### src/rtl/csi2_pkg.sv
// Shared CSI-2 data-type codes, sequencer states and error-bit positions for the
// frame sequencer and its payload counter.
package csi2_pkg;

    localparam logic [5:0] CSI2_DT_FS       = 6'h00;
    localparam logic [5:0] CSI2_DT_FE       = 6'h01;
    localparam logic [5:0] CSI2_DT_LS       = 6'h02;
    localparam logic [5:0] CSI2_DT_LE       = 6'h03;
    localparam logic [5:0] CSI2_DT_LONG_MIN = 6'h10;

    typedef enum logic [1:0] {
        ST_IDLE,
        ST_IN_FRAME,
        ST_IN_LINE,
        ST_DROP
    } seq_state_t;

    localparam int ERR_FE_OUTSIDE   = 0;
    localparam int ERR_FS_INSIDE    = 1;
    localparam int ERR_LONG_OUTSIDE = 2;
    localparam int ERR_LENGTH       = 3;

endpackage

### src/rtl/csi2_payload_counter.sv
// Counts payload bytes of the current long packet, builds the per-beat byte mask and,
// when CSI2_LENGTH_CHECK_EN is defined, compares delivered bytes against the header count.
module csi2_payload_counter
    import csi2_pkg::*;
(
    input  logic        clock,
    input  logic        reset,
    input  logic        load,
    input  logic [15:0] load_count,
    input  logic        beat,
    output logic        beat_accept,
    output logic [3:0]  beat_keep,
    output logic        length_error
);

    logic [15:0] word_count_q, word_count_d;
    logic [15:0] byte_count_q, byte_count_d;
    logic [15:0] remaining;
    logic [15:0] beat_bytes;

    // NOTE: every variable gets a value before any branch so no latch is inferred.
    always_comb begin
        remaining   = word_count_q - byte_count_q;
        beat_accept = beat && (remaining != 16'd0);
        beat_bytes  = 16'd4;
        beat_keep   = 4'hF;
        if (remaining < 16'd4) begin
            beat_bytes = remaining;
            beat_keep  = (4'b0001 << remaining[1:0]) - 4'd1;
        end

        word_count_d = load ? load_count : word_count_q;
        byte_count_d = byte_count_q;
        if (load) begin
            byte_count_d = 16'd0;
        end else if (beat_accept) begin
            byte_count_d = byte_count_q + beat_bytes;
        end
    end

`ifdef CSI2_LENGTH_CHECK_EN
    // The beat arriving alongside packet_done still belongs to the packet being closed.
    assign length_error = (byte_count_q + (beat_accept ? beat_bytes : 16'd0)) != word_count_q;
`else
    assign length_error = 1'b0;
`endif

    // NOTE: state registers use non-blocking assignments so all flops update together.
    always_ff @(posedge clock) begin
        if (reset) begin
            word_count_q <= '0;
            byte_count_q <= '0;
        end else begin
            word_count_q <= word_count_d;
            byte_count_q <= byte_count_d;
        end
    end

endmodule

### src/rtl/csi2_frame_sequencer.sv
// Tracks FS/FE/long packets on one virtual channel and turns accepted payload into a
// framed pixel stream with counters and sticky error flags (optional CSI2_LENGTH_CHECK_EN).
module csi2_frame_sequencer
    import csi2_pkg::*;
#(
    parameter logic [1:0]  VIRTUAL_CHANNEL = 2'd0,
    parameter int unsigned MAX_LINES       = 4095
) (
    input  logic            clock,
    input  logic            reset,
    input  logic            header_valid,
    input  logic [1:0]      virtual_channel,
    input  logic [5:0]      image_data_type,
    input  logic [15:0]     word_count,
    input  logic [3:0][7:0] image_data,
    input  logic            image_data_enable,
    input  logic            packet_done,
    input  logic            error_clear,
    output logic            frame_valid,
    output logic            line_valid,
    output logic [3:0][7:0] pixel_data,
    output logic [3:0]      pixel_keep,
    output logic            pixel_valid,
    output logic [15:0]     frame_number,
    output logic [11:0]     line_count,
    output logic            error_pulse,
    output logic [3:0]      error_status
);

    seq_state_t      state_q, state_d, mid_state;
    logic            frame_valid_q, frame_valid_d;
    logic            line_valid_q, line_valid_d;
    logic [3:0][7:0] pixel_data_q, pixel_data_d;
    logic [3:0]      pixel_keep_q, pixel_keep_d;
    logic            pixel_valid_q, pixel_valid_d;
    logic [15:0]     frame_number_q, frame_number_d;
    logic [11:0]     line_count_q, line_count_d;
    logic            error_pulse_q, error_pulse_d;
    logic [3:0]      error_status_q, error_status_d;

    logic            hdr_ours, is_long, line_start, beat, beat_accept, length_error;
    logic [3:0]      beat_keep, err_new;

    assign beat = image_data_enable && (state_q == ST_IN_LINE);

    csi2_payload_counter u_payload_counter (
        .clock        (clock),
        .reset        (reset),
        .load         (line_start),
        .load_count   (word_count),
        .beat         (beat),
        .beat_accept  (beat_accept),
        .beat_keep    (beat_keep),
        .length_error (length_error)
    );

    always_comb begin
        hdr_ours       = header_valid && (virtual_channel == VIRTUAL_CHANNEL);
        is_long        = image_data_type >= CSI2_DT_LONG_MIN;
        mid_state      = state_q;
        frame_number_d = frame_number_q;
        line_count_d   = line_count_q;
        err_new        = '0;
        line_start     = 1'b0;

        // End of packet resolves first; a header in the same cycle sees the result.
        if (packet_done) begin
            if (state_q == ST_IN_LINE) begin
                mid_state = ST_IN_FRAME;
                if (line_count_q != 12'(MAX_LINES)) line_count_d = line_count_q + 12'd1;
                err_new[ERR_LENGTH] = length_error;
            end else if (state_q == ST_DROP) begin
                mid_state = ST_IDLE;
            end
        end

        state_d = mid_state;
        if (hdr_ours) begin
            case (mid_state)
                ST_IDLE: begin
                    if (image_data_type == CSI2_DT_FS) begin
                        state_d        = ST_IN_FRAME;
                        frame_number_d = word_count;
                        line_count_d   = '0;
                    end else if (image_data_type == CSI2_DT_FE) begin
                        err_new[ERR_FE_OUTSIDE] = 1'b1;
                    end else if (is_long) begin
                        err_new[ERR_LONG_OUTSIDE] = 1'b1;
                        state_d = ST_DROP;
                    end
                end
                ST_IN_FRAME: begin
                    if (is_long) begin
                        state_d    = ST_IN_LINE;
                        line_start = 1'b1;
                    end else if (image_data_type == CSI2_DT_FE) begin
                        state_d = ST_IDLE;
                    end else if (image_data_type == CSI2_DT_FS) begin
                        err_new[ERR_FS_INSIDE] = 1'b1;
                        frame_number_d = word_count;
                        line_count_d   = '0;
                    end
                end
                default: ;
            endcase
        end

        frame_valid_d  = (state_d == ST_IN_FRAME) || (state_d == ST_IN_LINE);
        line_valid_d   = (state_d == ST_IN_LINE);
        pixel_valid_d  = beat_accept;
        pixel_data_d   = beat_accept ? image_data : '0;
        pixel_keep_d   = beat_accept ? beat_keep : '0;
        error_pulse_d  = |err_new;
        // A fresh error wins over a simultaneous clear.
        error_status_d = (error_clear ? 4'b0000 : error_status_q) | err_new;
    end

    always_ff @(posedge clock) begin
        if (reset) begin
            state_q        <= ST_IDLE;
            frame_valid_q  <= 1'b0;
            line_valid_q   <= 1'b0;
            pixel_data_q   <= '0;
            pixel_keep_q   <= '0;
            pixel_valid_q  <= 1'b0;
            frame_number_q <= '0;
            line_count_q   <= '0;
            error_pulse_q  <= 1'b0;
            error_status_q <= '0;
        end else begin
            state_q        <= state_d;
            frame_valid_q  <= frame_valid_d;
            line_valid_q   <= line_valid_d;
            pixel_data_q   <= pixel_data_d;
            pixel_keep_q   <= pixel_keep_d;
            pixel_valid_q  <= pixel_valid_d;
            frame_number_q <= frame_number_d;
            line_count_q   <= line_count_d;
            error_pulse_q  <= error_pulse_d;
            error_status_q <= error_status_d;
        end
    end

    assign frame_valid  = frame_valid_q;
    assign line_valid   = line_valid_q;
    assign pixel_data   = pixel_data_q;
    assign pixel_keep   = pixel_keep_q;
    assign pixel_valid  = pixel_valid_q;
    assign frame_number = frame_number_q;
    assign line_count   = line_count_q;
    assign error_pulse  = error_pulse_q;
    assign error_status = error_status_q;

endmodule

### config.mk
export PLATFORM = asap7
export DESIGN_NAME = csi2_frame_sequencer
export DESIGN_NICKNAME = d
export VERILOG_FILES = /design/src/rtl/csi2_pkg.sv /design/src/rtl/csi2_payload_counter.sv /design/src/rtl/csi2_frame_sequencer.sv
export SDC_FILE = /design/constraint.sdc
export NUM_CORES = 1
export LEC_CHECK = 0
export CAP_MARGIN = 10
export CORE_MARGIN = 3
export CORE_UTILIZATION = 45
export CORNER = BC
export CTS_BUF_LIST = BUFx4_ASAP7_75t_R
export CTS_CLUSTER_SIZE = 25
export DETAILED_ROUTE_END_ITERATION = 16
export DONT_BUFFER_PORTS = 1
export PLACE_DENSITY = 0.73
export SLEW_MARGIN = 15
export SYNTH_ARGS = -nofsm -noshare
export SYNTH_HDL_FRONTEND = slang
export SYNTH_SLANG_ARGS = --single-unit
export TNS_END_PERCENT = 5
### constraint.sdc
# times in ps, capacitances in fF
create_clock -name clock -period 980 [get_ports clock]
set_input_delay 196 -clock clock [delete_from_list [all_inputs] [get_ports clock]]
set_output_delay 196 -clock clock [all_outputs]
set_load 1 [all_outputs]
Word level (Yosys, flattened, before mapping). Index checks and enable logic that the tools add are counted.

Register bits: 106. Input port bits: 62. Output and inout port bits: 72.

Add/subtract/negate cells: 4. Magnitude comparators: 2. Equal/unequal tests: 9. Shifts and indexed selects: 1. Multiplexer cells: 39. Bitwise gates (word level): 2. Reductions and logical operators: 13.

Operators with widths (number): $mux W12 (7); $mux W16 (4); $pmux W16 S2 (1); $pmux W12 S2 (1); $mux W2 (9); $add A16 B16 Y16 (1); $lt A16 B3 Y1 const B (1); $reduce_bool A16 Y1 (1); $sub A16 B16 Y16 (1); $mux W1 (13); $add A12 B1 Y12 const B (1); $ne A12 B12 Y1 const B (1); $mux W4 (2); $eq A2 B2 Y1 const B (3); $eq A6 B1 Y1 const B (1); $ge A6 B5 Y1 const B (1); $logic_not A6 Y1 (1); $eq A2 B1 Y1 const B (2); $logic_not A2 Y1 (2); $ne A2 B2 Y1 const B (2); $or A4 B3 Y4 (1); $pmux W2 S2 (1); $reduce_and A4 Y1 (1); $reduce_or A2 Y1 (2); 8 further kinds (10).

Logic depth before layout (Yosys ltp). Gate-level depths: netlist of the first run.

Depth in word-level cells: 11. Mapped depth: 16.

Hierarchy. A second synthesis of the first run with hierarchy kept.

Cells, all modules: 664. Area total of the unflattened synthesis: 83.441 µm².

By module, submodules not included: csi2_frame_sequencer (instances 1, cells each 331, area each 42.588 µm², seq. area each 21.578 µm²); csi2_payload_counter (instances 1, cells each 333, area each 40.853 µm², seq. area each 9.331 µm²).

Worst setup path after synthesis of the first run. Ideal clock, no wire load.

Path type: register to register. From: reg u_payload_counter.byte_count_q[0]. To: reg pixel_keep_q[1], in the netlist pixel_keep[1]. Arrival: 370.7 ps. Required time: 972.2 ps. Slack: 601.5 ps. Cell stages (with the launch flop): 17. Clock period less this slack: 378.5 ps. Cells stage by stage: DFFHQNx1 -> INVx1 -> AND2x2 -> FAx1 -> MAJx2 -> OA211x2 -> BUFx6f -> OA211x2 -> OA211x2 -> OR5x1 -> OR4x1 -> OR4x1 -> BUFx6f -> OA211x2 -> BUFx6f -> BUFx12f -> OA21x2.

Longest elaborated chain between the ends: 5. Elaborated cells between the ends (all ways): 9. Classes of those cells: 2 x add/sub; 1 x order compare; 1 x shift; 1 x mux; 1 x bitwise; 3 x reduce/logical.

RTL lines: start, declared (RTL line csi2_payload_counter.sv:17) `logic [15:0] byte_count_q, byte_count_d;`; start signal, assigned (RTL line csi2_payload_counter.sv:55) `byte_count_q <= byte_count_d;`; $sub A16 B16 Y16 (*) (RTL line csi2_payload_counter.sv:23) `remaining = word_count_q - byte_count_q;`; parallel branches: the longest is 4 deep, another holds $lt A16 B3 Y1; end signal, assigned (RTL line csi2_frame_sequencer.sv:135) `pixel_keep_q <= pixel_keep_d;`; end, declared (RTL line csi2_frame_sequencer.sv:34) `logic [3:0] pixel_keep_q, pixel_keep_d;`.

Mark *: on every way between the ends. A chain may end at the register's enable or synchronous reset.

Final worst setup path of the first run.
From: reg u_payload_counter.byte_count_q[0]. To: reg pixel_data_q (netlist bit pixel_data[15]).

Longest elaborated chain between the ends: 5.

RTL lines: $sub A16 B16 Y16 (RTL line csi2_payload_counter.sv:23); $reduce_bool A16 Y1 (RTL line csi2_payload_counter.sv:24) `beat_accept = beat && (remaining != 16'd0);`; $logic_and A1 B1 Y1 (RTL line csi2_payload_counter.sv:24); $not A1 Y1 (no source line); $reduce_or A2 Y1 (no source line); end signal, assigned (RTL line csi2_frame_sequencer.sv:134) `pixel_data_q <= pixel_data_d;`; end, declared (RTL line csi2_frame_sequencer.sv:33) `logic [3:0][7:0] pixel_data_q, pixel_data_d;`.

Every way passes these cells.

==> report_table.html, run 1 <==
<table>
<tr><th>Metric</th><th>Value</th></tr>
<tr><th colspan="2">Timing</th></tr>
<tr><td>Portion of the clock cycle consumed by the worst path in the final layout</td><td>0.453</td></tr>
<tr><td>Final-report max-slew violation count</td><td>0</td></tr>
<tr><td>Worst-case headroom to the max-slew limit</td><td>0.331</td></tr>
<tr><td>Min Hold Slack</td><td>40.6 ps</td></tr>
<tr><td>Setup TNS</td><td>0 ps</td></tr>
<tr><td>Slew of the pin with the lowest slew margin</td><td>214 ps</td></tr>
<tr><td>Final hold viol count</td><td>0</td></tr>
<tr><td>Final critical delay including setup and external delays</td><td>444 ps</td></tr>
<tr><td>Unrepaired setup endpoints after global routing</td><td>no</td></tr>
<tr><td>Final worst clock skew</td><td>5.78 ps</td></tr>
<tr><td>Final-report setup violation count</td><td>0</td></tr>
<tr><td>FMAX</td><td>2250 MHz</td></tr>
<tr><th colspan="2">Clock tree</th></tr>
<tr><td># H-tree levels</td><td>3</td></tr>
<tr><td>Clk slew on worst S/H paths</td><td>29 ps</td></tr>
<tr><td>CTS resizes</td><td>0</td></tr>
<tr><td>Maximum count of clock buffers along a single path</td><td>2</td></tr>
<tr><td>CTS tree</td><td>built</td></tr>
<tr><td>Buffer type at the clock tree root</td><td>BUFx4</td></tr>
<tr><td>TritonCTS Sinks</td><td>105</td></tr>
<tr><td>Buffer count from post-CTS setup fixing</td><td>0</td></tr>
<tr><td>Hold-fix buffer count after cts</td><td>0</td></tr>
<tr><td>Clock latency on the worst-skew pair</td><td>53 ps</td></tr>
<tr><td>Total CTS buffers</td><td>9</td></tr>
<tr><th colspan="2">Setup path</th></tr>
<tr><td>Crit Path Category</td><td>reg -&gt; reg</td></tr>
<tr><td>Largest fanout on the critical path</td><td>35</td></tr>
<tr><td>Critical path data arrival time</td><td>495 ps</td></tr>
<tr><td>Crit path capture type</td><td>flip-flop</td></tr>
<tr><td>Path depth of the worst reg2reg path</td><td>12</td></tr>
<tr><td>Kind of start point of the critical path</td><td>flip-flop</td></tr>
<tr><td>Endpoint required time on the critical path</td><td>1031 ps</td></tr>
<tr><th colspan="2">Die</th></tr>
<tr><td>Horizontal die dimension</td><td>19.4 um</td></tr>
<tr><td>Vertical die dimension</td><td>19.4 um</td></tr>
<tr><td>Initial core utilization</td><td>0.468</td></tr>
<tr><td>Floorplan core area</td><td>174 um2</td></tr>
<tr><td>I/O pin count</td><td>134</td></tr>
<tr><td>Number of placement rows</td><td>48</td></tr>
<tr><td>Die area</td><td>378 um2</td></tr>
<tr><th colspan="2">Logic synthesis</th></tr>
<tr><td>Synthesized instance count</td><td>638</td></tr>
<tr><td>Post-Synthesis Net Count</td><td>701</td></tr>
<tr><td>Count of yosys warnings during synthesis</td><td>1</td></tr>
<tr><td>Area contributors post-synth</td><td>DFFHQNx1, OA211x2, INVx1, NAND2x1, AND2x4</td></tr>
<tr><td>Most used standard cell by instance count after synthesis</td><td>INVx1</td></tr>
<tr><td>Number of storage elements in the synthesis netlist</td><td>105</td></tr>
<tr><td>Cell accounting for the most synthesized area</td><td>DFFHQNx1</td></tr>
<tr><td>Commonest cells in the synthesized netlist</td><td>INVx1, DFFHQNx1, NAND2x1, OA211x2, AND2x2</td></tr>
<tr><td>Mean Syn Cell Area</td><td>0.127 um2</td></tr>
<tr><td>Share of synthesized flip-flops with an asynchronous set or reset</td><td>0</td></tr>
<tr><td>Area share of the leading cell type in the synthesized netlist</td><td>0.377</td></tr>
<tr><td>Fraction of the yosys area taken by sequential cells</td><td>0.377</td></tr>
<tr><td>Prevailing post-synth register cell</td><td>DFFHQNx1</td></tr>
<tr><td>Cell area after synthesis</td><td>81.2 um2</td></tr>
<tr><td>Post-synth cell types</td><td>38</td></tr>
<tr><th colspan="2">Detailed routing</th></tr>
<tr><td>Vias/cell</td><td>7.27</td></tr>
<tr><td>Number of iterations in the first detailed-routing pass</td><td>4</td></tr>
<tr><td>DR vias</td><td>5217</td></tr>
<tr><td>Total length of routed wires</td><td>1760 um</td></tr>
<tr><td>Routed M2 length</td><td>565 um</td></tr>
<tr><td>DR WL/cell</td><td>2.46 um</td></tr>
<tr><td>Count of antenna-violating nets left after detailed routing</td><td>0</td></tr>
<tr><td>Detailed router's first-iteration violation count</td><td>142</td></tr>
<tr><td>Number of DRC violations after detailed routing</td><td>0</td></tr>
<tr><td>M4 routed wirelength</td><td>236 um</td></tr>
<tr><td>Routed length on M3</td><td>809 um</td></tr>
<tr><th colspan="2">Global route</th></tr>
<tr><td>Via count of the first global-routing pass</td><td>4963</td></tr>
<tr><td>Final global-route overflow total</td><td>0</td></tr>
<tr><td>First-pass GRT wire length</td><td>2630 um</td></tr>
<tr><td>Pin count of the biggest net entering global routing</td><td>41</td></tr>
<tr><td>Overall track demand over capacity in global routing</td><td>0.0542</td></tr>
<tr><th colspan="2">Power</th></tr>
<tr><td>Areal power density over the cells</td><td>3590 mW/mm2</td></tr>
<tr><td>Reported leakage power</td><td>56.1 nW</td></tr>
<tr><td>Worst vdd rail ir drop</td><td>1.05 mV</td></tr>
<tr><th colspan="2">Place</th></tr>
<tr><td>HPWL after detailed placement</td><td>1450 um</td></tr>
<tr><td>Port-buffer cells</td><td>0</td></tr>
<tr><td>Final estimated routing congestion in global placement</td><td>0.574</td></tr>
<tr><th colspan="2">Layout</th></tr>
<tr><td>Area of combinational cells with multiple inputs</td><td>42.5 um2</td></tr>
<tr><td>Fraction of final layout cells with drive strength greater than 1</td><td>0.325</td></tr>
<tr><td>Final layout net count</td><td>680</td></tr>
<tr><td>FILL cells</td><td>846</td></tr>
<tr><td>Register cell area after layout</td><td>30.6 um2</td></tr>
<tr><td>N_diodes</td><td>0</td></tr>
<tr><td>Growth of design area from synthesis to finish</td><td>2.39%</td></tr>
<tr><th colspan="2">Outcome</th></tr>
<tr><td>Run status</td><td>complete, no violations</td></tr>
<tr><th colspan="2">Min path</th></tr>
<tr><td>Hold Path Depth</td><td>1</td></tr>
<tr><td>Type of the most critical hold path</td><td>reg -&gt; reg</td></tr>
<tr><th colspan="2">Job</th></tr>
<tr><td>Max-cap check violation count</td><td>0</td></tr>
</table>
-- cell type report --
type / instances / area share
Clock buffer: 9 / 0.0110
Inverter: 112 / 0.0591
Tie cell: 1 / 0.000526
Sequential cell: 105 / 0.368
Clock inverter: 7 / 0.0161
Multi-Input combinational cell: 388 / 0.511
Tap cell: 96 / 0.0337
-- power by group --
part | internal, mW | total, mW | leakage (nW) | switching, mW
Sequential | 0.163 | 0.164 | 17.3 | 0.00139
Combinational | 0.0176 | 0.0360 | 37.3 | 0.0184
Clock | 0.0310 | 0.0982 | 1.50 | 0.0671
-- cells in the final DEF, fill, tap and decap left out, types with 2 or more instances in the layout --
master	n
INVx1	111
DFFHQNx1	105
NAND2x1	52
OA211x2	52
AND2x2	37
AND2x4	28
AND3x1	27
OR3x1	24
OR2x2	19
XNOR2x2	19
OAI21x1	18
AO21x1	16
NOR2x1	13
OR4x1	12
OA21x2	12
XOR2x2	10
BUFx4	9
AO221x1	7
AOI21x1	6
AND4x1	6
AO22x1	5
MAJx2	5
AO32x1	4
OR5x1	4
AOI221x1	2
OA31x2	2
INVx5	2
INVx8	2
-- logic make-up after synthesis --
kind of cell	Yosys count	synth area share
other	1	0.000539
buffers and inverters	144	0.0989
xor gates and xnor gates	30	0.0594
and+or+nand+nor	224	0.268
AOI/OAI and AO/OA	128	0.186
DFF	105	0.377
adders and majority gates	6	0.0106
-- worst max-delay path, stage by stage, from the launching register on --
cell and delay (ps):
DFFHQNx1 48, INVx1 12, AND2x2 20, FAx1 20
MAJx2 27, OA211x2 32, OA211x2 27, OA211x2 22
OR5x1 37, OR4x1 28, OR4x1 46, OA211x2 74
AND2x4 32
-- stage by stage --
stage	worst slack (ps)	power (mW)	instance area, um2	cells	util
after floorplan	602	0.207	81.2	638	-
after global placement	520	0.206	80.9	702	0.466
after detailed placement	512	0.207	80.9	702	0.466
after CTS	539	0.299	83.2	718	0.479
after global routing	523	0.305	83.2	718	0.479
final	536	0.298	83.2	718	0.479
-- path summary, 6_finish.rpt --
kind | start | end | slack (ps)
max | u_payload_counter.byte_count_q[0] | pixel_data[15] | 536
min reg2reg | line_count[11] | line_count[11] | 41
max reg2reg | u_payload_counter.byte_count_q[0] | pixel_data[15] | 536
min | line_count[11] | line_count[11] | 41
-- state kept, by name (all words and copies together), names as in the netlist --
register / count
frame_valid: 1
pixel_valid: 1
error_pulse: 1
pixel_keep: 4
line_count: 12
state_q: 2
error_status: 3
frame_number: 16
u_payload_counter.word_count_q: 16
line_valid: 1
pixel_data: 32
u_payload_counter.byte_count_q: 16
-- layer usage --
layer,vias up,GRT usage,share of wire
M4,102,0.0368,0.13
M6,6,0,0
M5,8,0.0291,0.086
M2,2752,0.0936,0.32
M1,2048,-,-
M3,301,0.107,0.46
M7,-,0,0
Note: power is estimated with default switching activity, not from simulation.
==> run 2, diff against run 1 <==
--- a/config.mk
+++ b/config.mk
@@ -13,7 +13,7 @@
 export CTS_CLUSTER_SIZE = 25
 export DETAILED_ROUTE_END_ITERATION = 16
 export DONT_BUFFER_PORTS = 1
-export PLACE_DENSITY = 0.73
+export PLACE_DENSITY = 0.75
 export SLEW_MARGIN = 15
 export SYNTH_ARGS = -nofsm -noshare
 export SYNTH_HDL_FRONTEND = slang
==> constraint.sdc (replaced) <==
# times in ps, capacitances in fF
create_clock -name clock -period 361 [get_ports clock]
set_input_delay 72.2 -clock clock [delete_from_list [all_inputs] [get_ports clock]]
set_output_delay 72.2 -clock clock [all_outputs]
set_load 1 [all_outputs]
==> report_table.html, run 2 (synthesized netlist as in run 1, its figures left out) <==
<table>
<tr><th>Metric</th><th>Value</th></tr>
<tr><th colspan="2">Clock tree</th></tr>
<tr><td>Clk slew on worst S/H paths</td><td>26 ps (-2 ps)</td></tr>
<tr><td>Total CTS buffers</td><td>9 (unchanged)</td></tr>
<tr><td># H-tree levels</td><td>3 (unchanged)</td></tr>
<tr><td>CTS tree</td><td>built</td></tr>
<tr><td>TritonCTS Sinks</td><td>105 (unchanged)</td></tr>
<tr><td>Buffer type at the clock tree root</td><td>BUFx4</td></tr>
<tr><td>Clock latency on the worst-skew pair</td><td>52 ps (about the same)</td></tr>
<tr><td>Maximum count of clock buffers along a single path</td><td>2 (unchanged)</td></tr>
<tr><th colspan="2">Timing</th></tr>
<tr><td>Final hold viol count</td><td>0 (unchanged)</td></tr>
<tr><td>FMAX</td><td>2840 MHz (+26%)</td></tr>
<tr><td>Portion of the clock cycle consumed by the worst path in the final layout</td><td>0.975 (+0.523)</td></tr>
<tr><td>Final-report max-slew violation count</td><td>0 (unchanged)</td></tr>
<tr><td>Final worst clock skew</td><td>5.39 ps (-0.390 ps)</td></tr>
<tr><td>Slew of the pin with the lowest slew margin</td><td>82.6 ps (-132 ps)</td></tr>
<tr><td>Setup TNS</td><td>0 ps (unchanged)</td></tr>
<tr><td>Final-report setup violation count</td><td>0 (unchanged)</td></tr>
<tr><td>Final critical delay including setup and external delays</td><td>352 ps (-91.5 ps)</td></tr>
<tr><td>Worst-case headroom to the max-slew limit</td><td>0.742 (+0.411)</td></tr>
<tr><th colspan="2">Place</th></tr>
<tr><td>Cell count after placement</td><td>724 (+3.1%)</td></tr>
<tr><td>Port-buffer cells</td><td>0 (unchanged)</td></tr>
<tr><td>HPWL after detailed placement</td><td>1490 um (+3.1%)</td></tr>
<tr><td>Final estimated routing congestion in global placement</td><td>0.556 (-3.1%)</td></tr>
<tr><th colspan="2">Die</th></tr>
<tr><td>I/O pin count</td><td>134 (unchanged)</td></tr>
<tr><td>Horizontal die dimension</td><td>19.4 um (unchanged)</td></tr>
<tr><td>Floorplan core area</td><td>174 um2 (unchanged)</td></tr>
<tr><td>Initial core utilization</td><td>0.468 (unchanged)</td></tr>
<tr><td>Die area</td><td>378 um2 (unchanged)</td></tr>
<tr><td>Vertical die dimension</td><td>19.4 um (unchanged)</td></tr>
<tr><td>Number of placement rows</td><td>48 (unchanged)</td></tr>
<tr><th colspan="2">Detailed routing</th></tr>
<tr><td>Detailed router's first-iteration violation count</td><td>187 (+32%)</td></tr>
<tr><td>DR vias</td><td>5304 (+1.7%)</td></tr>
<tr><td>DR WL/cell</td><td>2.39 um (-2.7%)</td></tr>
<tr><td>Vias/cell</td><td>7.16 (-1.5%)</td></tr>
<tr><td>Number of DRC violations after detailed routing</td><td>0 (unchanged)</td></tr>
<tr><td>Count of antenna-violating nets left after detailed routing</td><td>0 (unchanged)</td></tr>
<tr><td>Total length of routed wires</td><td>1770 um (+0.45%)</td></tr>
<tr><td>Number of iterations in the first detailed-routing pass</td><td>4 (unchanged)</td></tr>
<tr><th colspan="2">Min path</th></tr>
<tr><td>Type of the most critical hold path</td><td>in -&gt; reg</td></tr>
<tr><td>Hold Path Depth</td><td>1 (unchanged)</td></tr>
<tr><th colspan="2">Outcome</th></tr>
<tr><td>Run status</td><td>complete, no violations</td></tr>
<tr><th colspan="2">Power</th></tr>
<tr><td>Total net switching power</td><td>0.215 mW (+150%)</td></tr>
<tr><td>Areal power density over the cells</td><td>9250 mW/mm2 (+160%)</td></tr>
<tr><td>Reported leakage power</td><td>59.1 nW (+5.3%)</td></tr>
<tr><td>Fraction of power consumed by sequential logic</td><td>0.569 (+0.018)</td></tr>
<tr><td>Worst vdd rail ir drop</td><td>2.53 mV (+140%)</td></tr>
<tr><td>Part of the total power dissipated in combinational logic</td><td>0.129 (+0.009)</td></tr>
<tr><td>Switch share</td><td>0.275 (-0.0162)</td></tr>
<tr><td>Clk network pwr share</td><td>0.302 (-0.027)</td></tr>
<tr><td>Pint</td><td>0.568 mW (+170%)</td></tr>
<tr><th colspan="2">Layout</th></tr>
<tr><td>Most frequent standard cell in the layout excluding fill and tap cells</td><td>INVx1</td></tr>
<tr><td>N_diodes</td><td>0 (unchanged)</td></tr>
<tr><td>Top library cells by usage in the layout, fill and taps aside</td><td>INVx1, DFFHQNx1, NAND2x1, OA211x2, AND2x2</td></tr>
<tr><td>Growth of design area from synthesis to finish</td><td>4.34%</td></tr>
<tr><td>Final layout net count</td><td>703 (+3.4%)</td></tr>
<tr><td>Fraction of final layout cells with drive strength greater than 1</td><td>0.349 (+0.0241)</td></tr>
<tr><td>Final standard cell count with taps included and fillers excluded</td><td>741 (+3.2%)</td></tr>
<tr><td>Max FFs per register</td><td>32 (unchanged)</td></tr>
<tr><th colspan="2">Job</th></tr>
<tr><td>Max-cap check violation count</td><td>0 (unchanged)</td></tr>
<tr><th colspan="2">Global route</th></tr>
<tr><td>Overall track demand over capacity in global routing</td><td>0.0546 (+0.000404)</td></tr>
<tr><td>First-pass GRT wire length</td><td>2670 um (+1.7%)</td></tr>
<tr><td>Final global-route overflow total</td><td>0 (unchanged)</td></tr>
<tr><td>Via count of the first global-routing pass</td><td>5007 (+0.89%)</td></tr>
<tr><td>Pin count of the biggest net entering global routing</td><td>37 (-9.8%)</td></tr>
<tr><th colspan="2">Setup path</th></tr>
<tr><td>Kind of start point of the critical path</td><td>flip-flop</td></tr>
<tr><td>Crit Path Category</td><td>reg -&gt; reg</td></tr>
<tr><td>Crit path capture type</td><td>flip-flop</td></tr>
<tr><td>Largest fanout on the critical path</td><td>10 (-71%)</td></tr>
<tr><td>Endpoint required time on the critical path</td><td>403 ps (-628 ps)</td></tr>
<tr><td>Critical path data arrival time</td><td>394 ps (-101 ps)</td></tr>
<tr><td>Path depth of the worst reg2reg path</td><td>14 (+2)</td></tr>
</table>
==> run 2: cell types whose count changed in the layout (fill, tap and decap cells not counted), sizes merged <==
cell     delta
BUF        +23
CKINVDC     -1
INV         +1
==> run 2: power by group through the flow <==
stage / combinational [mW] / clock (mW) / sequential, mW
3_5_place_dp: 0.101 / 0 / 0.464
3_3_place_gp: 0.0997 / 0 / 0.464
4_1_cts: 0.101 / 0.239 / 0.446
2_1_floorplan: 0.0974 / 0 / 0.463
6_report: 0.101 / 0.237 / 0.446
5_1_grt: 0.106 / 0.251 / 0.446
==> run 2: metal layers <==
layer  GRT usage  vias up  routed length, um
M7             0        -                  0
M4        0.0337      107                238
M2        0.0999     2741                572
M1             -     2094                  -
M3         0.102      350                783
M5        0.0339        6                176
M6             0        6                  0
==> run 2: layout make-up <==
type,count,area (um2)
fillers,847,88.8
multi-input cells,388,42.5
flip-flops and latches,105,30.6
inverters,112,4.91
well taps,96,2.80
repair buffers,23,2.04
clock buffers,9,0.919
clock inverters,7,0.889
tie cells,1,0.0437
==> run 2: worst max-delay path, cell delays in order (launching register included) <==
cell and delay [ps]:
DFFHQNx1 42, INVx1 9, AND2x2 18, FAx1 22, MAJx2 25, OA211x2 23, BUFx3 17, OAI21x1 8
AO32x1 23, OR5x1 35, OR5x1 42, OAI21x1 21, BUFx4f 23, OR3x1 15, AND3x1 18
==> run 2: what timing repair did <==
action / CTS / global route
setup endpoints to repair: 0 / 1
hold buffers: 0 / 0
resized for setup: 0 / 1
setup buffers: 0 / 1
==> run 2: per-stage QoR <==
step / power, mW / utilization / cell area (um2) / setup WS (ps) / hold WS, ps
after global routing: 0.803 / 0.488 / 84.8 / -0.176 / 9.86
after detailed placement: 0.565 / 0.477 / 82.8 / 10.3 / 39.6
after floorplan: 0.561 / - / 81.2 / -9.45 / 37.6
after CTS: 0.786 / 0.488 / 84.6 / 11.1 / 12.9
after global placement: 0.563 / 0.477 / 82.8 / 16.0 / 39.2
final: 0.784 / 0.488 / 84.8 / 8.92 / 13.3
==> run 2: worst paths after layout <==
| path | start | slack [ps] | end |
|---|---|---|---|
| setup / recovery | u_payload_counter.byte_count_q[0] | 9 | u_payload_counter.byte_count_q[10] |
| hold / removal | reset | 13 | state_q[0] |
| setup reg to reg | u_payload_counter.byte_count_q[0] | 9 | u_payload_counter.byte_count_q[10] |
| hold reg to reg | line_count[11] | 41 | line_count[11] |
==> run 3, diff against run 2 <==
--- a/config.mk
+++ b/config.mk
@@ -6,14 +6,15 @@
 export NUM_CORES = 1
 export LEC_CHECK = 0
 export CAP_MARGIN = 10
+export CORE_ASPECT_RATIO = 0.5
 export CORE_MARGIN = 3
-export CORE_UTILIZATION = 45
+export CORE_UTILIZATION = 59
 export CORNER = BC
 export CTS_BUF_LIST = BUFx4_ASAP7_75t_R
 export CTS_CLUSTER_SIZE = 25
 export DETAILED_ROUTE_END_ITERATION = 16
 export DONT_BUFFER_PORTS = 1
-export PLACE_DENSITY = 0.75
+export PLACE_DENSITY = 0.91
 export SLEW_MARGIN = 15
 export SYNTH_ARGS = -nofsm -noshare
 export SYNTH_HDL_FRONTEND = slang
==> report_table.html, run 3 (synthesized netlist as in run 1, its figures left out) <==
<table>
<tr><th>Metric</th><th>Value</th></tr>
<tr><th colspan="2">Power</th></tr>
<tr><td>Part of the total power dissipated in combinational logic</td><td>0.125 (-0.004)</td></tr>
<tr><td>Reported leakage power</td><td>59.1 nW (about the same)</td></tr>
<tr><td>Areal power density over the cells</td><td>9610 mW/mm2 (+4.0%)</td></tr>
<tr><td>Total net switching power</td><td>0.228 mW (+5.9%)</td></tr>
<tr><td>Clk network pwr share</td><td>0.323 (+0.021)</td></tr>
<tr><td>Total design power</td><td>0.808 mW (+3.1%)</td></tr>
<tr><td>Fraction of power consumed by sequential logic</td><td>0.552 (-0.017)</td></tr>
<tr><td>Switch share</td><td>0.282 (+0.00738)</td></tr>
<tr><td>Pint</td><td>0.580 mW (+2.1%)</td></tr>
<tr><td>Worst vdd rail ir drop</td><td>3.98 mV (+57%)</td></tr>
<tr><th colspan="2">Die</th></tr>
<tr><td>Horizontal die dimension</td><td>22.6 um (+16%)</td></tr>
<tr><td>Initial core utilization</td><td>0.628 (+0.160)</td></tr>
<tr><td>Die area</td><td>323 um2 (-14%)</td></tr>
<tr><td>Floorplan core area</td><td>129 um2 (-25%)</td></tr>
<tr><td>Vertical die dimension</td><td>14.3 um (-26%)</td></tr>
<tr><td>Number of placement rows</td><td>29 (-40%)</td></tr>
<tr><td>I/O pin count</td><td>134 (unchanged)</td></tr>
<tr><th colspan="2">Layout</th></tr>
<tr><td>Final standard cell count with taps included and fillers excluded</td><td>700 (-5.5%)</td></tr>
<tr><td>Final layout net count</td><td>700 (-0.43%)</td></tr>
<tr><td>Max FFs per register</td><td>32 (unchanged)</td></tr>
<tr><td>Fraction of final layout cells with drive strength greater than 1</td><td>0.346 (-0.00304)</td></tr>
<tr><td>N_diodes</td><td>0 (unchanged)</td></tr>
<tr><td>Most frequent standard cell in the layout excluding fill and tap cells</td><td>INVx1</td></tr>
<tr><td>FILL cells</td><td>582 (-31%)</td></tr>
<tr><td>Utilization after layout</td><td>0.650 (+0.161)</td></tr>
<tr><td>Top library cells by usage in the layout, fill and taps aside</td><td>INVx1, DFFHQNx1, NAND2x1, OA211x2, AND2x2</td></tr>
<tr><td>Growth of design area from synthesis to finish</td><td>3.46%</td></tr>
<tr><th colspan="2">Setup path</th></tr>
<tr><td>Critical register-to-register path startpoint</td><td>u_payload_counter.byte_count_q[0]</td></tr>
<tr><td>Critical path data arrival time</td><td>402 ps (+8 ps)</td></tr>
<tr><td>Endpoint required time on the critical path</td><td>411 ps (+8 ps)</td></tr>
<tr><td>Kind of start point of the critical path</td><td>flip-flop</td></tr>
<tr><td>Startpoint of the worst setup timing path</td><td>u_payload_counter.byte_count_q[0]</td></tr>
<tr><td>Largest fanout on the critical path</td><td>19 (+9)</td></tr>
<tr><td>Reg2Reg Setup Slack</td><td>9 ps (about the same)</td></tr>
<tr><td>Crit path capture type</td><td>flip-flop</td></tr>
<tr><td>Crit Path Category</td><td>reg -&gt; reg</td></tr>
<tr><th colspan="2">Timing</th></tr>
<tr><td>Min Hold Slack</td><td>11.9 ps (-1.39 ps)</td></tr>
<tr><td>Unrepaired setup endpoints after global routing</td><td>no</td></tr>
<tr><td>Setup TNS</td><td>0 ps (unchanged)</td></tr>
<tr><td>Slew of the pin with the lowest slew margin</td><td>80.2 ps (-2.44 ps)</td></tr>
<tr><td>Final-report max-slew violation count</td><td>0 (unchanged)</td></tr>
<tr><td>Final-report setup violation count</td><td>0 (unchanged)</td></tr>
<tr><td>Worst-case headroom to the max-slew limit</td><td>0.750 (+0.00763)</td></tr>
<tr><td>FMAX</td><td>2840 MHz (about the same)</td></tr>
<tr><td>Final worst clock skew</td><td>5.88 ps (+0.485 ps)</td></tr>
<tr><td>Final hold viol count</td><td>0 (unchanged)</td></tr>
<tr><td>Final critical delay including setup and external delays</td><td>352 ps (-0.253 ps)</td></tr>
<tr><td>Portion of the clock cycle consumed by the worst path in the final layout</td><td>0.975 (about the same)</td></tr>
<tr><th colspan="2">Clock tree</th></tr>
<tr><td>Clk slew on worst S/H paths</td><td>28 ps (+2 ps)</td></tr>
<tr><td>Total CTS buffers</td><td>9 (unchanged)</td></tr>
<tr><td>CTS tree</td><td>built</td></tr>
<tr><td>Hold-fix buffer count after cts</td><td>0 (unchanged)</td></tr>
<tr><td>CTS resizes</td><td>0 (unchanged)</td></tr>
<tr><td># H-tree levels</td><td>3 (unchanged)</td></tr>
<tr><td>TritonCTS Sinks</td><td>105 (unchanged)</td></tr>
<tr><td>Buffer count from post-CTS setup fixing</td><td>0 (unchanged)</td></tr>
<tr><td>Clock latency on the worst-skew pair</td><td>52 ps (about the same)</td></tr>
<tr><td>Buffer type at the clock tree root</td><td>BUFx4</td></tr>
<tr><td>Maximum count of clock buffers along a single path</td><td>2 (unchanged)</td></tr>
<tr><th colspan="2">Place</th></tr>
<tr><td>Final estimated routing congestion in global placement</td><td>0.569 (+2.3%)</td></tr>
<tr><td>Cell count after placement</td><td>684 (-5.5%)</td></tr>
<tr><td>Port-buffer cells</td><td>0 (unchanged)</td></tr>
<tr><td>HPWL after detailed placement</td><td>1450 um (-2.9%)</td></tr>
<tr><th colspan="2">Global route</th></tr>
<tr><td>Via count of the first global-routing pass</td><td>4821 (-3.7%)</td></tr>
<tr><td>Final global-route overflow total</td><td>0 (unchanged)</td></tr>
<tr><td>First-pass GRT wire length</td><td>2610 um (-2.4%)</td></tr>
<tr><td>Pin count of the biggest net entering global routing</td><td>36 (-2.7%)</td></tr>
<tr><td>Overall track demand over capacity in global routing</td><td>0.0628 (+0.00820)</td></tr>
<tr><th colspan="2">Detailed routing</th></tr>
<tr><td>DR vias</td><td>5366 (+1.2%)</td></tr>
<tr><td>Detailed router's first-iteration violation count</td><td>153 (-18%)</td></tr>
<tr><td>M4 routed wirelength</td><td>336 um (+41%)</td></tr>
<tr><td>Count of antenna-violating nets left after detailed routing</td><td>0 (unchanged)</td></tr>
<tr><td>Total length of routed wires</td><td>1740 um (-1.9%)</td></tr>
<tr><td>Number of DRC violations after detailed routing</td><td>0 (unchanged)</td></tr>
<tr><td>Routed length on M3</td><td>680 um (-13%)</td></tr>
<tr><td>Routed M2 length</td><td>600 um (+4.9%)</td></tr>
<tr><td>Number of iterations in the first detailed-routing pass</td><td>4 (unchanged)</td></tr>
<tr><td>Vias/cell</td><td>7.67 (+7.1%)</td></tr>
<tr><td>DR WL/cell</td><td>2.48 um (+3.8%)</td></tr>
<tr><th colspan="2">Min path</th></tr>
<tr><td>Critical hold path startpoint</td><td>reset</td></tr>
<tr><td>Type of the most critical hold path</td><td>in -&gt; reg</td></tr>
<tr><th colspan="2">Job</th></tr>
<tr><td>Max-cap check violation count</td><td>0 (unchanged)</td></tr>
<tr><th colspan="2">Outcome</th></tr>
<tr><td>Run status</td><td>complete, no violations</td></tr>
</table>
run 3: final cells by class:
cell class,count,area (um2),area share
tap,58,1.69,0.0201
tie,1,0.0437,0.000520
timing repair buffer,20,1.87,0.0222
clock inverter,6,1.36,0.0161
inverter,112,4.91,0.0585
multi-input combinational,388,42.5,0.506
clock buffer,10,1.02,0.0121
sequential,105,30.6,0.364
run 3: worst max-delay path: stages, from the launching register on:
cell,delay [ps]
DFFHQNx1,41
INVx1,11
AND2x2,20
FAx1,17
MAJx2,25
OA211x2,31
OA211x2,29
OA21x2,17
OR5x1,35
OR4x1,24
OR4x1,28
OA211x2,28
BUFx6f,23
AND2x4,18
run 3: worst paths after layout:
check	endpoint	cells after the start
worst max-delay path	pixel_data[26]	13
worst min-delay path	state_q[0]	1
worst max register to register	pixel_data[26]	13
worst min register to register	line_count[11]	1
run 3: power by group through the flow:
stage | registers (mW) | logic [mW] | clock network [mW]
6_report | 0.446 | 0.101 | 0.261
5_1_grt | 0.446 | 0.105 | 0.278
4_1_cts | 0.446 | 0.101 | 0.263
3_5_place_dp | 0.464 | 0.101 | 0
3_3_place_gp | 0.464 | 0.0996 | 0
2_1_floorplan | 0.463 | 0.0974 | 0
run 3: per-stage QoR:
step | area, um2 | worst slack, ps
floorplan | 81.2 | -9.45
global placement | 81.7 | 16.2
detailed placement | 81.7 | 9.35
CTS | 84.0 | 11.3
global route | 84.0 | 0.721
finish | 84.0 | 9.18
run 3: metal layers:
metal / GRT usage / vias to the layer above / share of wire
M7: 0 / - / 0
M6: 0 / 0 / 0
M5: 0.0279 / 0 / 0.069
M4: 0.0516 / 86 / 0.19
M3: 0.104 / 429 / 0.39
M2: 0.128 / 2762 / 0.35
M1: - / 2089 / -
